--- src/rtl/k2mm_out_serializer.sv ---
// rtl/k2mm_out_serializer.sv - two-channel FIFO, round-robin arbiter and framed nibble serializer
//
// Buffers the k2mm E_out_0 / E_out_1 ap_fifo streams and sends each word as a
// frame on a 4-bit pin bus: header {2'b10,1'b0,ch}, DATA_W/4 data nibbles MSB
// first, and optionally an XOR checksum nibble.
//
// Ports:
//   ap_clk, ap_rst_n        clock, asynchronous active-low reset
//   E_out_N_din/_write      channel N write data and strobe
//   E_out_N_full_n          channel N FIFO has a free slot
//   data_out, data_valid    registered nibble and its qualifier
//   probe_out               registered, inverts on the last nibble of each frame
//
// Build option: define SER_CHKSUM_EN to append the checksum nibble.

module k2mm_out_serializer_fifo #(
  parameter int DATA_W = 32,
  parameter int DEPTH  = 4
) (
  input  logic              clk,
  input  logic              rst_n,
  input  logic [DATA_W-1:0] din,
  input  logic              write,
  output logic              full_n,
  input  logic              pop,
  output logic [DATA_W-1:0] dout,
  output logic              empty
);
  localparam int AW = $clog2(DEPTH);
  localparam int unsigned DEPTH_U = DEPTH;
  localparam logic [AW:0] FULL_CNT = DEPTH_U[AW:0];

  logic [DATA_W-1:0] mem [DEPTH];
  logic [AW-1:0]     wptr;
  logic [AW-1:0]     rptr;
  logic [AW:0]       count;
  logic              push;

  // A push while full is rejected even if a pop frees a slot this cycle.
  assign full_n = (count != FULL_CNT);
  assign empty  = (count == '0);
  assign push   = write && full_n;
  assign dout   = mem[rptr];

  always_ff @(posedge clk) begin
    if (push) mem[wptr] <= din;
  end

  always_ff @(posedge clk or negedge rst_n) begin
    if (!rst_n) begin
      wptr  <= '0;
      rptr  <= '0;
      count <= '0;
    end else begin
      if (push) wptr <= wptr + AW'(1);
      if (pop)  rptr <= rptr + AW'(1);
      case ({push, pop})
        2'b10:   count <= count + (AW+1)'(1);
        2'b01:   count <= count - (AW+1)'(1);
        default: count <= count;
      endcase
    end
  end
endmodule

module k2mm_out_serializer #(
  parameter int DATA_W = 32,
  parameter int DEPTH  = 4
) (
  input  logic              ap_clk,
  input  logic              ap_rst_n,
  input  logic [DATA_W-1:0] E_out_0_din,
  input  logic              E_out_0_write,
  output logic              E_out_0_full_n,
  input  logic [DATA_W-1:0] E_out_1_din,
  input  logic              E_out_1_write,
  output logic              E_out_1_full_n,
  output logic [3:0]        data_out,
  output logic              data_valid,
  output logic              probe_out
);
  localparam int NN = DATA_W / 4;
  localparam int CW = (NN > 1) ? $clog2(NN) : 1;
  localparam logic [CW-1:0] LAST_IDX = CW'(NN - 1);

`ifdef SER_CHKSUM_EN
  typedef enum logic [1:0] {S_IDLE, S_HDR, S_DATA, S_CSUM} state_t;
`else
  typedef enum logic [1:0] {S_IDLE, S_HDR, S_DATA} state_t;
`endif

  state_t            state_q, state_d;
  logic [DATA_W-1:0] shreg_q, shreg_d;
  logic [CW-1:0]     cnt_q, cnt_d;
  logic              last_q, last_d;
  logic [3:0]        data_out_d;
  logic              data_valid_d;
  logic              toggle;
  logic              start;
  logic              start_any;
  logic              start_ch;
  logic [DATA_W-1:0] start_word;
  logic              pop0, pop1;
  logic [DATA_W-1:0] f0_dout, f1_dout;
  logic              f0_empty, f1_empty;
`ifdef SER_CHKSUM_EN
  logic [3:0]        csum_q, csum_d;
`endif

  k2mm_out_serializer_fifo #(.DATA_W(DATA_W), .DEPTH(DEPTH)) u_fifo0 (
    .clk(ap_clk), .rst_n(ap_rst_n), .din(E_out_0_din), .write(E_out_0_write),
    .full_n(E_out_0_full_n), .pop(pop0), .dout(f0_dout), .empty(f0_empty)
  );

  k2mm_out_serializer_fifo #(.DATA_W(DATA_W), .DEPTH(DEPTH)) u_fifo1 (
    .clk(ap_clk), .rst_n(ap_rst_n), .din(E_out_1_din), .write(E_out_1_write),
    .full_n(E_out_1_full_n), .pop(pop1), .dout(f1_dout), .empty(f1_empty)
  );

  // Round-robin pick: with both pending, serve the channel not served last.
  always_comb begin
    start_any = !f0_empty || !f1_empty;
    if (!f0_empty && !f1_empty) start_ch = ~last_q;
    else                        start_ch = f0_empty;
    start_word = start_ch ? f1_dout : f0_dout;
  end

  // Next-state logic also computes the value the output flops take, so each
  // state's nibble is on the pins in the same cycle the state is current.
  always_comb begin
    state_d      = state_q;
    shreg_d      = shreg_q;
    cnt_d        = cnt_q;
    last_d       = last_q;
    data_out_d   = 4'h0;
    data_valid_d = 1'b0;
    toggle       = 1'b0;
    start        = 1'b0;
    pop0         = 1'b0;
    pop1         = 1'b0;
`ifdef SER_CHKSUM_EN
    csum_d       = csum_q;
`endif
    case (state_q)
      S_IDLE: start = 1'b1;
      S_HDR: begin
        state_d      = S_DATA;
        cnt_d        = '0;
        data_out_d   = shreg_q[DATA_W-1 -: 4];
        shreg_d      = shreg_q << 4;
        data_valid_d = 1'b1;
`ifdef SER_CHKSUM_EN
        csum_d       = csum_q ^ shreg_q[DATA_W-1 -: 4];
`else
        toggle       = (NN == 1);
`endif
      end
      S_DATA: begin
        if (cnt_q != LAST_IDX) begin
          cnt_d        = cnt_q + CW'(1);
          data_out_d   = shreg_q[DATA_W-1 -: 4];
          shreg_d      = shreg_q << 4;
          data_valid_d = 1'b1;
`ifdef SER_CHKSUM_EN
          csum_d       = csum_q ^ shreg_q[DATA_W-1 -: 4];
`else
          toggle       = (cnt_d == LAST_IDX);
`endif
        end else begin
`ifdef SER_CHKSUM_EN
          state_d      = S_CSUM;
          data_out_d   = csum_q;
          data_valid_d = 1'b1;
          toggle       = 1'b1;
`else
          start        = 1'b1;
`endif
        end
      end
`ifdef SER_CHKSUM_EN
      S_CSUM: start = 1'b1;
`endif
      default: state_d = S_IDLE;
    endcase

    // Frame start from IDLE or directly at frame end, so frames run back-to-back.
    if (start) begin
      if (start_any) begin
        state_d      = S_HDR;
        shreg_d      = start_word;
        last_d       = start_ch;
        pop0         = !start_ch;
        pop1         = start_ch;
        data_out_d   = {3'b100, start_ch};
        data_valid_d = 1'b1;
`ifdef SER_CHKSUM_EN
        csum_d       = 4'h0;
`endif
      end else begin
        state_d = S_IDLE;
      end
    end
  end

  always_ff @(posedge ap_clk or negedge ap_rst_n) begin
    if (!ap_rst_n) begin
      state_q    <= S_IDLE;
      shreg_q    <= '0;
      cnt_q      <= '0;
      last_q     <= 1'b1;
      data_out   <= 4'h0;
      data_valid <= 1'b0;
      probe_out  <= 1'b0;
`ifdef SER_CHKSUM_EN
      csum_q     <= 4'h0;
`endif
    end else begin
      state_q    <= state_d;
      shreg_q    <= shreg_d;
      cnt_q      <= cnt_d;
      last_q     <= last_d;
      data_out   <= data_out_d;
      data_valid <= data_valid_d;
      probe_out  <= probe_out ^ toggle;
`ifdef SER_CHKSUM_EN
      csum_q     <= csum_d;
`endif
    end
  end
endmodule

--- config.mk ---
export PLATFORM = ihp-sg13g2
export DESIGN_NAME = k2mm_out_serializer
export DESIGN_NICKNAME = d
export VERILOG_FILES = /design/src/rtl/k2mm_out_serializer.sv
export SDC_FILE = /design/constraint.sdc
export NUM_CORES = 1
export LEC_CHECK = 0
export BUFFER_PORTS_ARGS = -buffer_cell sg13g2_buf_2
export CAP_MARGIN = 20
export CORE_ASPECT_RATIO = 0.75
export CORE_MARGIN = 30
export CORE_UTILIZATION = 40
export DETAILED_ROUTE_END_ITERATION = 8
export RECOVER_POWER = 50
export SLEW_MARGIN = 30
export SYNTH_ARGS = -nofsm -noshare
export SYNTH_HDL_FRONTEND = slang
export SYNTH_SLANG_ARGS = --single-unit
--- constraint.sdc ---
create_clock -name ap_clk -period 2.7 [get_ports ap_clk]
set_clock_uncertainty 0.05 [all_clocks]
set_input_delay 0.405 -clock ap_clk [delete_from_list [all_inputs] [get_ports ap_clk]]
set_output_delay 0.405 -clock ap_clk [all_outputs]
set_load 0.02 [all_outputs]
Yosys cells after proc, flatten, opt, wreduce, memory -nomap -nowiden
Memory sizes are Yosys's and may differ from the RTL's.
Cells that the tools add are included.

storage, ports and cells
  bits in writable memories = 256
  flip-flop bits (word level) = 58
  bits of input ports = 68
  memories kept = 2

operators by class
  mux-type cells = 33
  add/sub/neg operators = 9
  bitwise logic cells = 2
  reductions and logical operators = 16
  eq/ne operators = 12

memories
  memory       depth  width  read ports  clocked after memory_dff  write ports  RTL line  text
  u_fifo0.mem  4      32     1           0                         1            33        logic [DATA_W-1:0] mem [DEPTH];
  u_fifo1.mem  4      32     1           0                         1            33

operators with widths
  cell                                               number
  2-to-1 mux 32 bit                                  4
  one-hot mux 32 bit (2 select lines)                1
  one-hot mux 3 bit (2 select lines)                 3
  2-to-1 mux 1 bit                                   16
  2-to-1 mux 4 bit                                   3
  adder 3 x 1 -> 3 bit (second input constant)       3
  != test 3 bit (second input constant)              3
  adder 2 x 1 -> 2 bit (second input constant)       4
  one-hot mux 4 bit (2 select lines)                 1
  == test 2 x 1 -> 1 bit (second input constant)     3
  == test 2 bit (second input constant)              3
  logical NOT 3 bit                                  2
  nonzero test 2 bit                                 3
  subtractor 3 x 1 -> 3 bit (second input constant)  2
  one-hot mux 1 bit (2 select lines)                 2
  one-hot mux 2 bit (2 select lines)                 1
  AND reduction 2 bit                                2
  == test 3 bit (second input constant)              1
  logical AND 1 bit                                  3
  logical NOT 1 bit                                  3
  2-to-1 mux 3 bit                                   1
  logical NOT 2 bit                                  1
  2-to-1 mux 2 bit                                   1
  != test 2 x 1 -> 1 bit (second input constant)     1
  5 further kinds                                    5

Logic depth before layout (Yosys ltp)
Gate-level depths: netlist of the first run.

  depth in word-level cells = 9
  mapped depth = 8
  mapped depth without buffers = 5

By module
From an unflattened synthesis of the first run, not the netlist that was laid out.

unflattened totals
  cell total of the unflattened synthesis = 910
  area, all modules = 26678.9 um^2

modules (own cells, without submodules)
  module                              cells each  seq. area each (um^2)  area an instance (um^2)  times used
  k2mm_out_serializer_fifo (u_fifo1)  363         6613.5                 11236.6                  1
  k2mm_out_serializer_fifo (u_fifo0)  359         6613.5                 11033.3                  1
  k2mm_out_serializer                 188         2155.5                 4409.0                   1

Least setup slack after synthesis of the first run
Ideal clock, no wire load.

  kind = register -> register
  from = reg u_fifo0.rptr[0]
  to = reg shreg_q[20]
  setup time = 0.126 ns
  arrival = 1.172 ns
  cell stages (with the launch flop) = 6
  path slack = 1.352 ns
  cells stage by stage = dfrbpq_1 -> buf_2 -> buf_1 -> mux4_1 -> a221oi_1 -> a21oi_2

on the way
  longest elaborated chain between the ends = 4

RTL lines
  what                      RTL line  text
  from (decl)               35        logic [AW-1:0] rptr;
  from (signal assigned)    56        if (pop) rptr <= rptr + AW'(1);
  memory read (4 x 32 bit)  --
  2-to-1 mux 32 bit         125       start_word = start_ch ? f1_dout : f0_dout;
  2-to-1 mux 32 bit         188       if (start_any) begin
  2-to-1 mux 32 bit         187       if (start) begin
  to (signal assigned)      219       shreg_q <= shreg_d;
  to (decl)                 93        logic [DATA_W-1:0] shreg_q, shreg_d;

Every way passes these cells.
A chain may end at the register's enable or synchronous reset.

Worst setup path after layout of the first run
  from = reg u_fifo1.count[0]
  to = mem u_fifo1.mem[0][9]

on the way
  longest elaborated chain between the ends = 4

RTL lines
  what                                    RTL line  text
  from (decl)                             36        logic [AW:0] count;
  from (signal assigned)                  58        2'b10: count <= count + (AW+1)'(1);
  from (signal assigned)                  59        2'b01: count <= count - (AW+1)'(1);
  from (signal assigned)                  60        default: count <= count;
  != test 3 bit                           40        assign full_n = (count != FULL_CNT);
  logical AND 1 bit                       42        assign push = write && full_n;
  2-to-1 mux 1 bit                        46        if (push) mem[wptr] <= din;
  2-to-1 mux 1 bit (implied by the code)  46
  to (decl)                               33

Every way passes these cells.

==> impl_results.md, run 1 <==
- Leakage: 2370 nW
- Endpoints failing setup: 0
- Routed wl Metal3: 22800 um
- Antenna Cells: 0
- Cells along the critical path: nor2_1 -> a21oi_1 -> inv_1 -> nor3_1 -> buf_1 -> mux2_1
- RSZ-0062 raised after global routing: no
- Synthesized area: between 20000 and 30000 um^2
- Area after DPL: 27900 um^2
- Register area share after synthesis: between 50 and 60%
- Starting Density: between 40% and 50%
- TritonRoute pass-1 iters: 4
- HPWL after DPL: 34300 um
- Tcrit/Tclk final: between 70% and 80%
- Via count of the first global-routing pass: 9006
- Crit-path max cell delay: 550 ps
- Design Area, Final: 30100 um^2
- Post-CTS Hold Fix Bufs: 0
- Setup tns final: 0 ps
- Num CTS Buffers: 49
- Non-filler instance count after layout: 1322
- Total GRT Usage: approximately 5.8%
- Family with the most delay on the worst path: simple AND/OR/NAND/NOR gates
- Metal4 routed WL: 335 um
- Worst-Skew Late Latency: between 200 and 300 ps
- Initial antenna violation count: 0
- Number of setup buffers added after CTS: 0
- Primary FF master, synth: dfrbpq_1
- Area contributors post-synth: dfrbpq_1 59%, mux2_1 18%, mux4_1 9.4%
- Vias: 7937
- Layout area overhead: 15.4%
- Clk buf depth: 3
- Share of layout cells above drive strength 1: 9.98%
- Slowest CP cell: nor3_1
- Crit path time final: approximately 2000 ps
- CTS tree: done
- Worst-path fanout max: 8
- Die Height: 281 um
- Yosys reg bits: 314
- Vias per cell: about 6.0
- Maxcap violations: 0
- Fin. Hold Viols: 0
- Dominant cell type by area after synthesis: dfrbpq_1
- CP Capture Type: flop
- Distinct cells, synth: 34
- Bufs and invs on worst path: 2
- Antenna Violating Nets Remaining: 0
- Core Util, Final: between 40% and 50%
- Synthesized area per cell: around 28 um^2
- Clk root buf: buf_16
- Largest net degree at the start of global routing: 9
- Initial DRC Count: 341
- Max-fanout violation count: 0
- Worst VDD drop: 7.03 mV
- DRC viols: 0
- Routed wire length: 44700 um
- Top sig layer: Metal4
- Io pins: 76
- Synth top area share: 59.0%
- Core Rows: 58
- Die extent in x: approximately 350 um
- Rel. slew slack: 72.0%
- Final nets: 1391
- H-tree depth: 3
- Worst-margin pin slew: about 700 ps
- Die footprint: 99700 um^2
- Cell count after synthesis: 930
- Crit path arrival time: 2110 ps
- Power Dens Cells: 661 nW/um^2
- WS Path Type: flop to flop
- YS warnings: 1
- Port buffer count: 75
- Critical Path RT: roughly 2800 ps
- Final Wtd Congestion: 0.491
- Max Freq: approximately 500 MHz
- Tapcell count: 0
- Global-route wire length before repair: 67600 um
- Inst Count DP: 1272
- Hold crit path type: flop to flop
- Core area: 64500 um^2
- Fill cells: 3547
- Min Hold Slack: 218 ps
- Reg clk slew, reported paths: ~20 ps
- WL per Instance: 33.8 um
- Fin. max-slew vios: 0
- Post-CTS sizing: 0
- CTS Sinks: around 310
- WL Metal2: 21600 um
- Worst setup SP type: flop
- Status: finished, final reports clean
- Grt ovf: 0
-- synth_stat cells (2+ instances only) --
library cell	number
or2_1	2
buf_8	32
a221oi_1	32
o21ai_1	9
mux4_1	64
nand2_1	9
inv_1	41
nand3_1	3
a21o_1	2
nand3b_1	3
a21oi_2	12
buf_16	6
a22oi_1	5
nor3_2	2
dfrbpq_1	314
xnor2_1	12
nor3_1	5
nor2b_1	2
buf_2	22
and2_1	7
nand2b_1	4
xor2_1	3
buf_1	11
buf_4	6
nor2_1	6
mux2_1	257
a21oi_1	52
-- cell type report --
cell class	count	area (um^2)	area share (%)
clock buffer	50	2270	7.54
inverter	42	229	0.760
multi-input combinational	496	9010	30.0
sequential	314	15400	51.2
tie	256	1860	6.18
timing repair buffer	164	1320	4.39
-- placed cells by master, fill, tap and decap left out, types with 10 or more instances in the layout --
| master | Yosys | layout |
|---|---|---|
| inv_1 | 41 | 42 |
| buf_16 | 6 | 50 |
| nand2_1 | 9 | 10 |
| mux4_1 | 64 | 64 |
| buf_1 | 11 | 93 |
| buf_2 | 22 | 71 |
| a21oi_1 | 52 | 54 |
| a21oi_2 | 12 | 10 |
| mux2_1 | 257 | 257 |
| dfrbpq_1 | 314 | 314 |
| a221oi_1 | 32 | 32 |
| xnor2_1 | 12 | 12 |
| tiehi | 1 | 256 |
-- metal layers --
metal   vias up  global-route usage [%]
Metal4        0                       0
Metal5        -                       0
Metal3       57                    11.0
Metal2     3611                    12.5
Metal1     4269                       -
-- flip-flops by register name, summed over array words and instances, names as in the netlist --
signal	cells
u_fifo0.count	3
u_fifo1.count	3
state_q	2
u_fifo0.mem	128
u_fifo1.mem	128
u_fifo0.rptr	2
u_fifo1.rptr	2
data_valid	1
u_fifo1.wptr	2
shreg_q	32
data_out	4
cnt_q	3
last_q	1
u_fifo0.wptr	2
probe_out	1
-- through the flow --
| stage | power, mW | setup WS, ps |
|---|---|---|
| 2_1_floorplan | 15.0 | 1350 |
| 3_3_place_gp | 15.8 | 801 |
| 3_5_place_dp | 15.9 | 820 |
| 4_1_cts | 20.0 | 960 |
| 5_1_grt | 20.8 | 463 |
| 6_report | 19.9 | 688 |
-- final timing paths --
kind	cells past startpoint	slack [ps]	to	from
max	6	690	u_fifo1.mem[0][9]	u_fifo1.count[0]
min	1	220	data_out[2]	shreg_q[30]
max reg2reg	6	690	u_fifo1.mem[0][9]	u_fifo1.count[0]
min reg2reg	1	220	data_out[2]	shreg_q[30]
max in group asynchronous	4	1350	shreg_q[28]	ap_rst_n
min in group asynchronous	1	460	shreg_q[31]	ap_rst_n
-- power by group --
part	switching [mW]	internal (mW)
registers	0.868	9.59
clock network	1.36	2.69
logic	2.37	3.00
total	4.60	15.3
-- cell families after synthesis --
family / after synthesis / synth area share [%]
multiplexers: 321 / 27.3
flip-flops: 314 / 59.0
buffers and inverters: 119 / 6.23
AO/OA/AOI/OAI: 112 / 4.88
AND/OR/NAND/NOR: 48 / 1.73
XOR/XNOR: 15 / 0.836
other: 1 / 0.0279
Power figures use the tool's default switching activity.
==> inputs of run 2 (changes only) <==
- clock period: 2.7 -> 1.9 ns (I/O delays scaled with it)
==> run 2 against run 1 <==
Against the previous run:
- largest cell class unchanged
- register-to-register slack got worse by 490 ps
- critical path type unchanged
- sequential power rose by 42%
- largest power group unchanged
- via count rose by 1.3%
==> impl_results.md, run 2 (synthesis results as in run 1) <==
- Rel. slew slack: 83.9% (+12 points)
- CTS tree: done
- Layout area overhead: 16.6%
- Most common cell after layout, fill and taps aside: dfrbpq_1
- TritonRoute pass-1 iters: 4 (unchanged)
- Die footprint: 99700 um^2 (unchanged)
- Core area: 64500 um^2 (unchanged)
- Critical Path RT: 1990 ps (-810 ps)
- Most frequent cells in the layout: 314 x dfrbpq_1, 257 x mux2_1, 256 x tiehi, 102 x buf_1, 78 x buf_2
- Vias per cell: 5.98 (-0.47%)
- Share of layout cells above drive strength 1: 11.1% (+1.1 points)
- Status: finished, final reports clean
- CTS Sinks: 314 (unchanged)
- Io pins: 76 (unchanged)
- Area after DPL: 28200 um^2 (+1.0%)
- Tapcell count: 0 (unchanged)
- Non-filler instance count after layout: 1346 (+1.8%)
- Post-CTS sizing: 0 (unchanged)
- Starting Density: 40.4% (unchanged)
- HPWL after DPL: 35000 um (+2.1%)
- Tcrit/Tclk final: 89.8% (+15 points)
- Initial antenna violation count: 0 (unchanged)
- Power Dens Cells: 937 nW/um^2 (+42%)
- Largest net degree at the start of global routing: 9 (unchanged)
- RSZ-0062 raised after global routing: no
- Port buffer count: 75 (unchanged)
- Design Area, Final: 30400 um^2 (+1.0%)
- Max-fanout violation count: 0 (unchanged)
- DRC viols: 0 (unchanged)
- Worst-path fanout max: 8 (unchanged)
- WS Path Type: flop to flop
- Worst VDD drop: 12.9 mV (+84%)
- Global-route wire length before repair: 68300 um (+1.1%)
- Worst setup SP type: flop
- Vias: 8043 (+1.3%)
- Antenna Violating Nets Remaining: 0 (unchanged)
- Die Height: 281 um (unchanged)
- Maxcap violations: 0 (unchanged)
- Core Rows: 58 (unchanged)
- Worst-margin pin slew: 403 ps (-299 ps)
- Fin. Hold Viols: 0 (unchanged)
- Num CTS Buffers: 49 (unchanged)
- Post-CTS Hold Fix Bufs: 0 (unchanged)
- Final nets: 1415 (+1.7%)
- Grt ovf: 0 (unchanged)
- Reg clk slew, reported paths: 20 ps (about the same)
- Routed wire length: 45200 um (+1.2%)
- Endpoints failing setup: 0 (unchanged)
- Inst Count DP: 1296 (+1.9%)
- Worst-Skew Late Latency: 260 ps (about the same)
- R2R setup slack: 190 ps (-490 ps)
- H-tree depth: 3 (unchanged)
- Fin. max-slew vios: 0 (unchanged)
- Hold crit path type: input pin to flop
- Core Util, Final: 47.1% (+0.48 points)
- Leakage: 2360 nW (-0.39%)
- Max Freq: 586 MHz (+18%)
- Min Hold Slack: 184 ps (-34.5 ps)
- Clk buf depth: 3 (unchanged)
- WL per Instance: 33.6 um (-0.64%)
- Total GRT Usage: 5.90% (+0.057 points)
- Antenna Cells: 0 (unchanged)
- Via count of the first global-routing pass: 9205 (+2.2%)
- Die extent in x: 355 um (unchanged)
- Top flop regs: u_fifo0.mem (128), u_fifo1.mem (128), shreg_q (32)
- Initial DRC Count: 284 (-17%)
- Final Wtd Congestion: 0.490 (-0.22%)
- Crit path arrival time: 1800 ps (-310 ps)
- Number of setup buffers added after CTS: 0 (unchanged)
- Clk root buf: buf_16
- Setup tns final: 0 ps (unchanged)
- Crit path time final: 1710 ps (-305 ps)
- CP Capture Type: flop
run 2: cell types whose count changed in the layout (fill, tap and decap cells not counted), sizes merged:
cell / before / now
buf: 214 / 238
run 2: per-stage QoR:
step	setup WS, ps	power [mW]
global route	59.4	29.8
global placement	325	22.7
floorplan	552	21.3
CTS	238	28.7
finish	194	28.5
detailed placement	265	22.9
run 2: power breakdown:
part	internal [mW]	total, mW	switching [mW]
Combinational	4.40	7.84	3.44
Clock	3.83	5.76	1.93
Sequential	13.6	14.9	1.23
Total	21.9	28.5	6.59
run 2: layer usage:
metal	routed length, um	track usage, %
Metal3	23400	11.2
Metal2	21700	12.4
Metal4	167	0
Metal5	0	0
run 2: worst paths after layout:
check | startpoint | end | cells past startpoint
max reg2reg | u_fifo0.count[0] | u_fifo0.mem[3][1] | 6
min reg2reg | shreg_q[30] | data_out[2] | 1
min | E_out_1_din[24] | u_fifo1.mem[0][24] | 2
max | u_fifo0.count[0] | u_fifo0.mem[3][1] | 6
max in group asynchronous | ap_rst_n | shreg_q[26] | 3
min in group asynchronous | ap_rst_n | shreg_q[17] | 1
run 2: area by class of cell:
cell class              count  area [um^2]
inverters                  42          229
tie cells                 256         1860
clock buffers              50         2270
fillers                  3507        34100
multi-input cells         496         9020
flip-flops and latches    314        15400
repair buffers            188         1620
run 2: worst max-delay path: stages, from the launching register on:
cell and delay, ps:
dfrbpq_1 230, nor2_1 140, a21oi_1 280, nand3_1 120, buf_1 240, buf_1 300
mux2_1 220
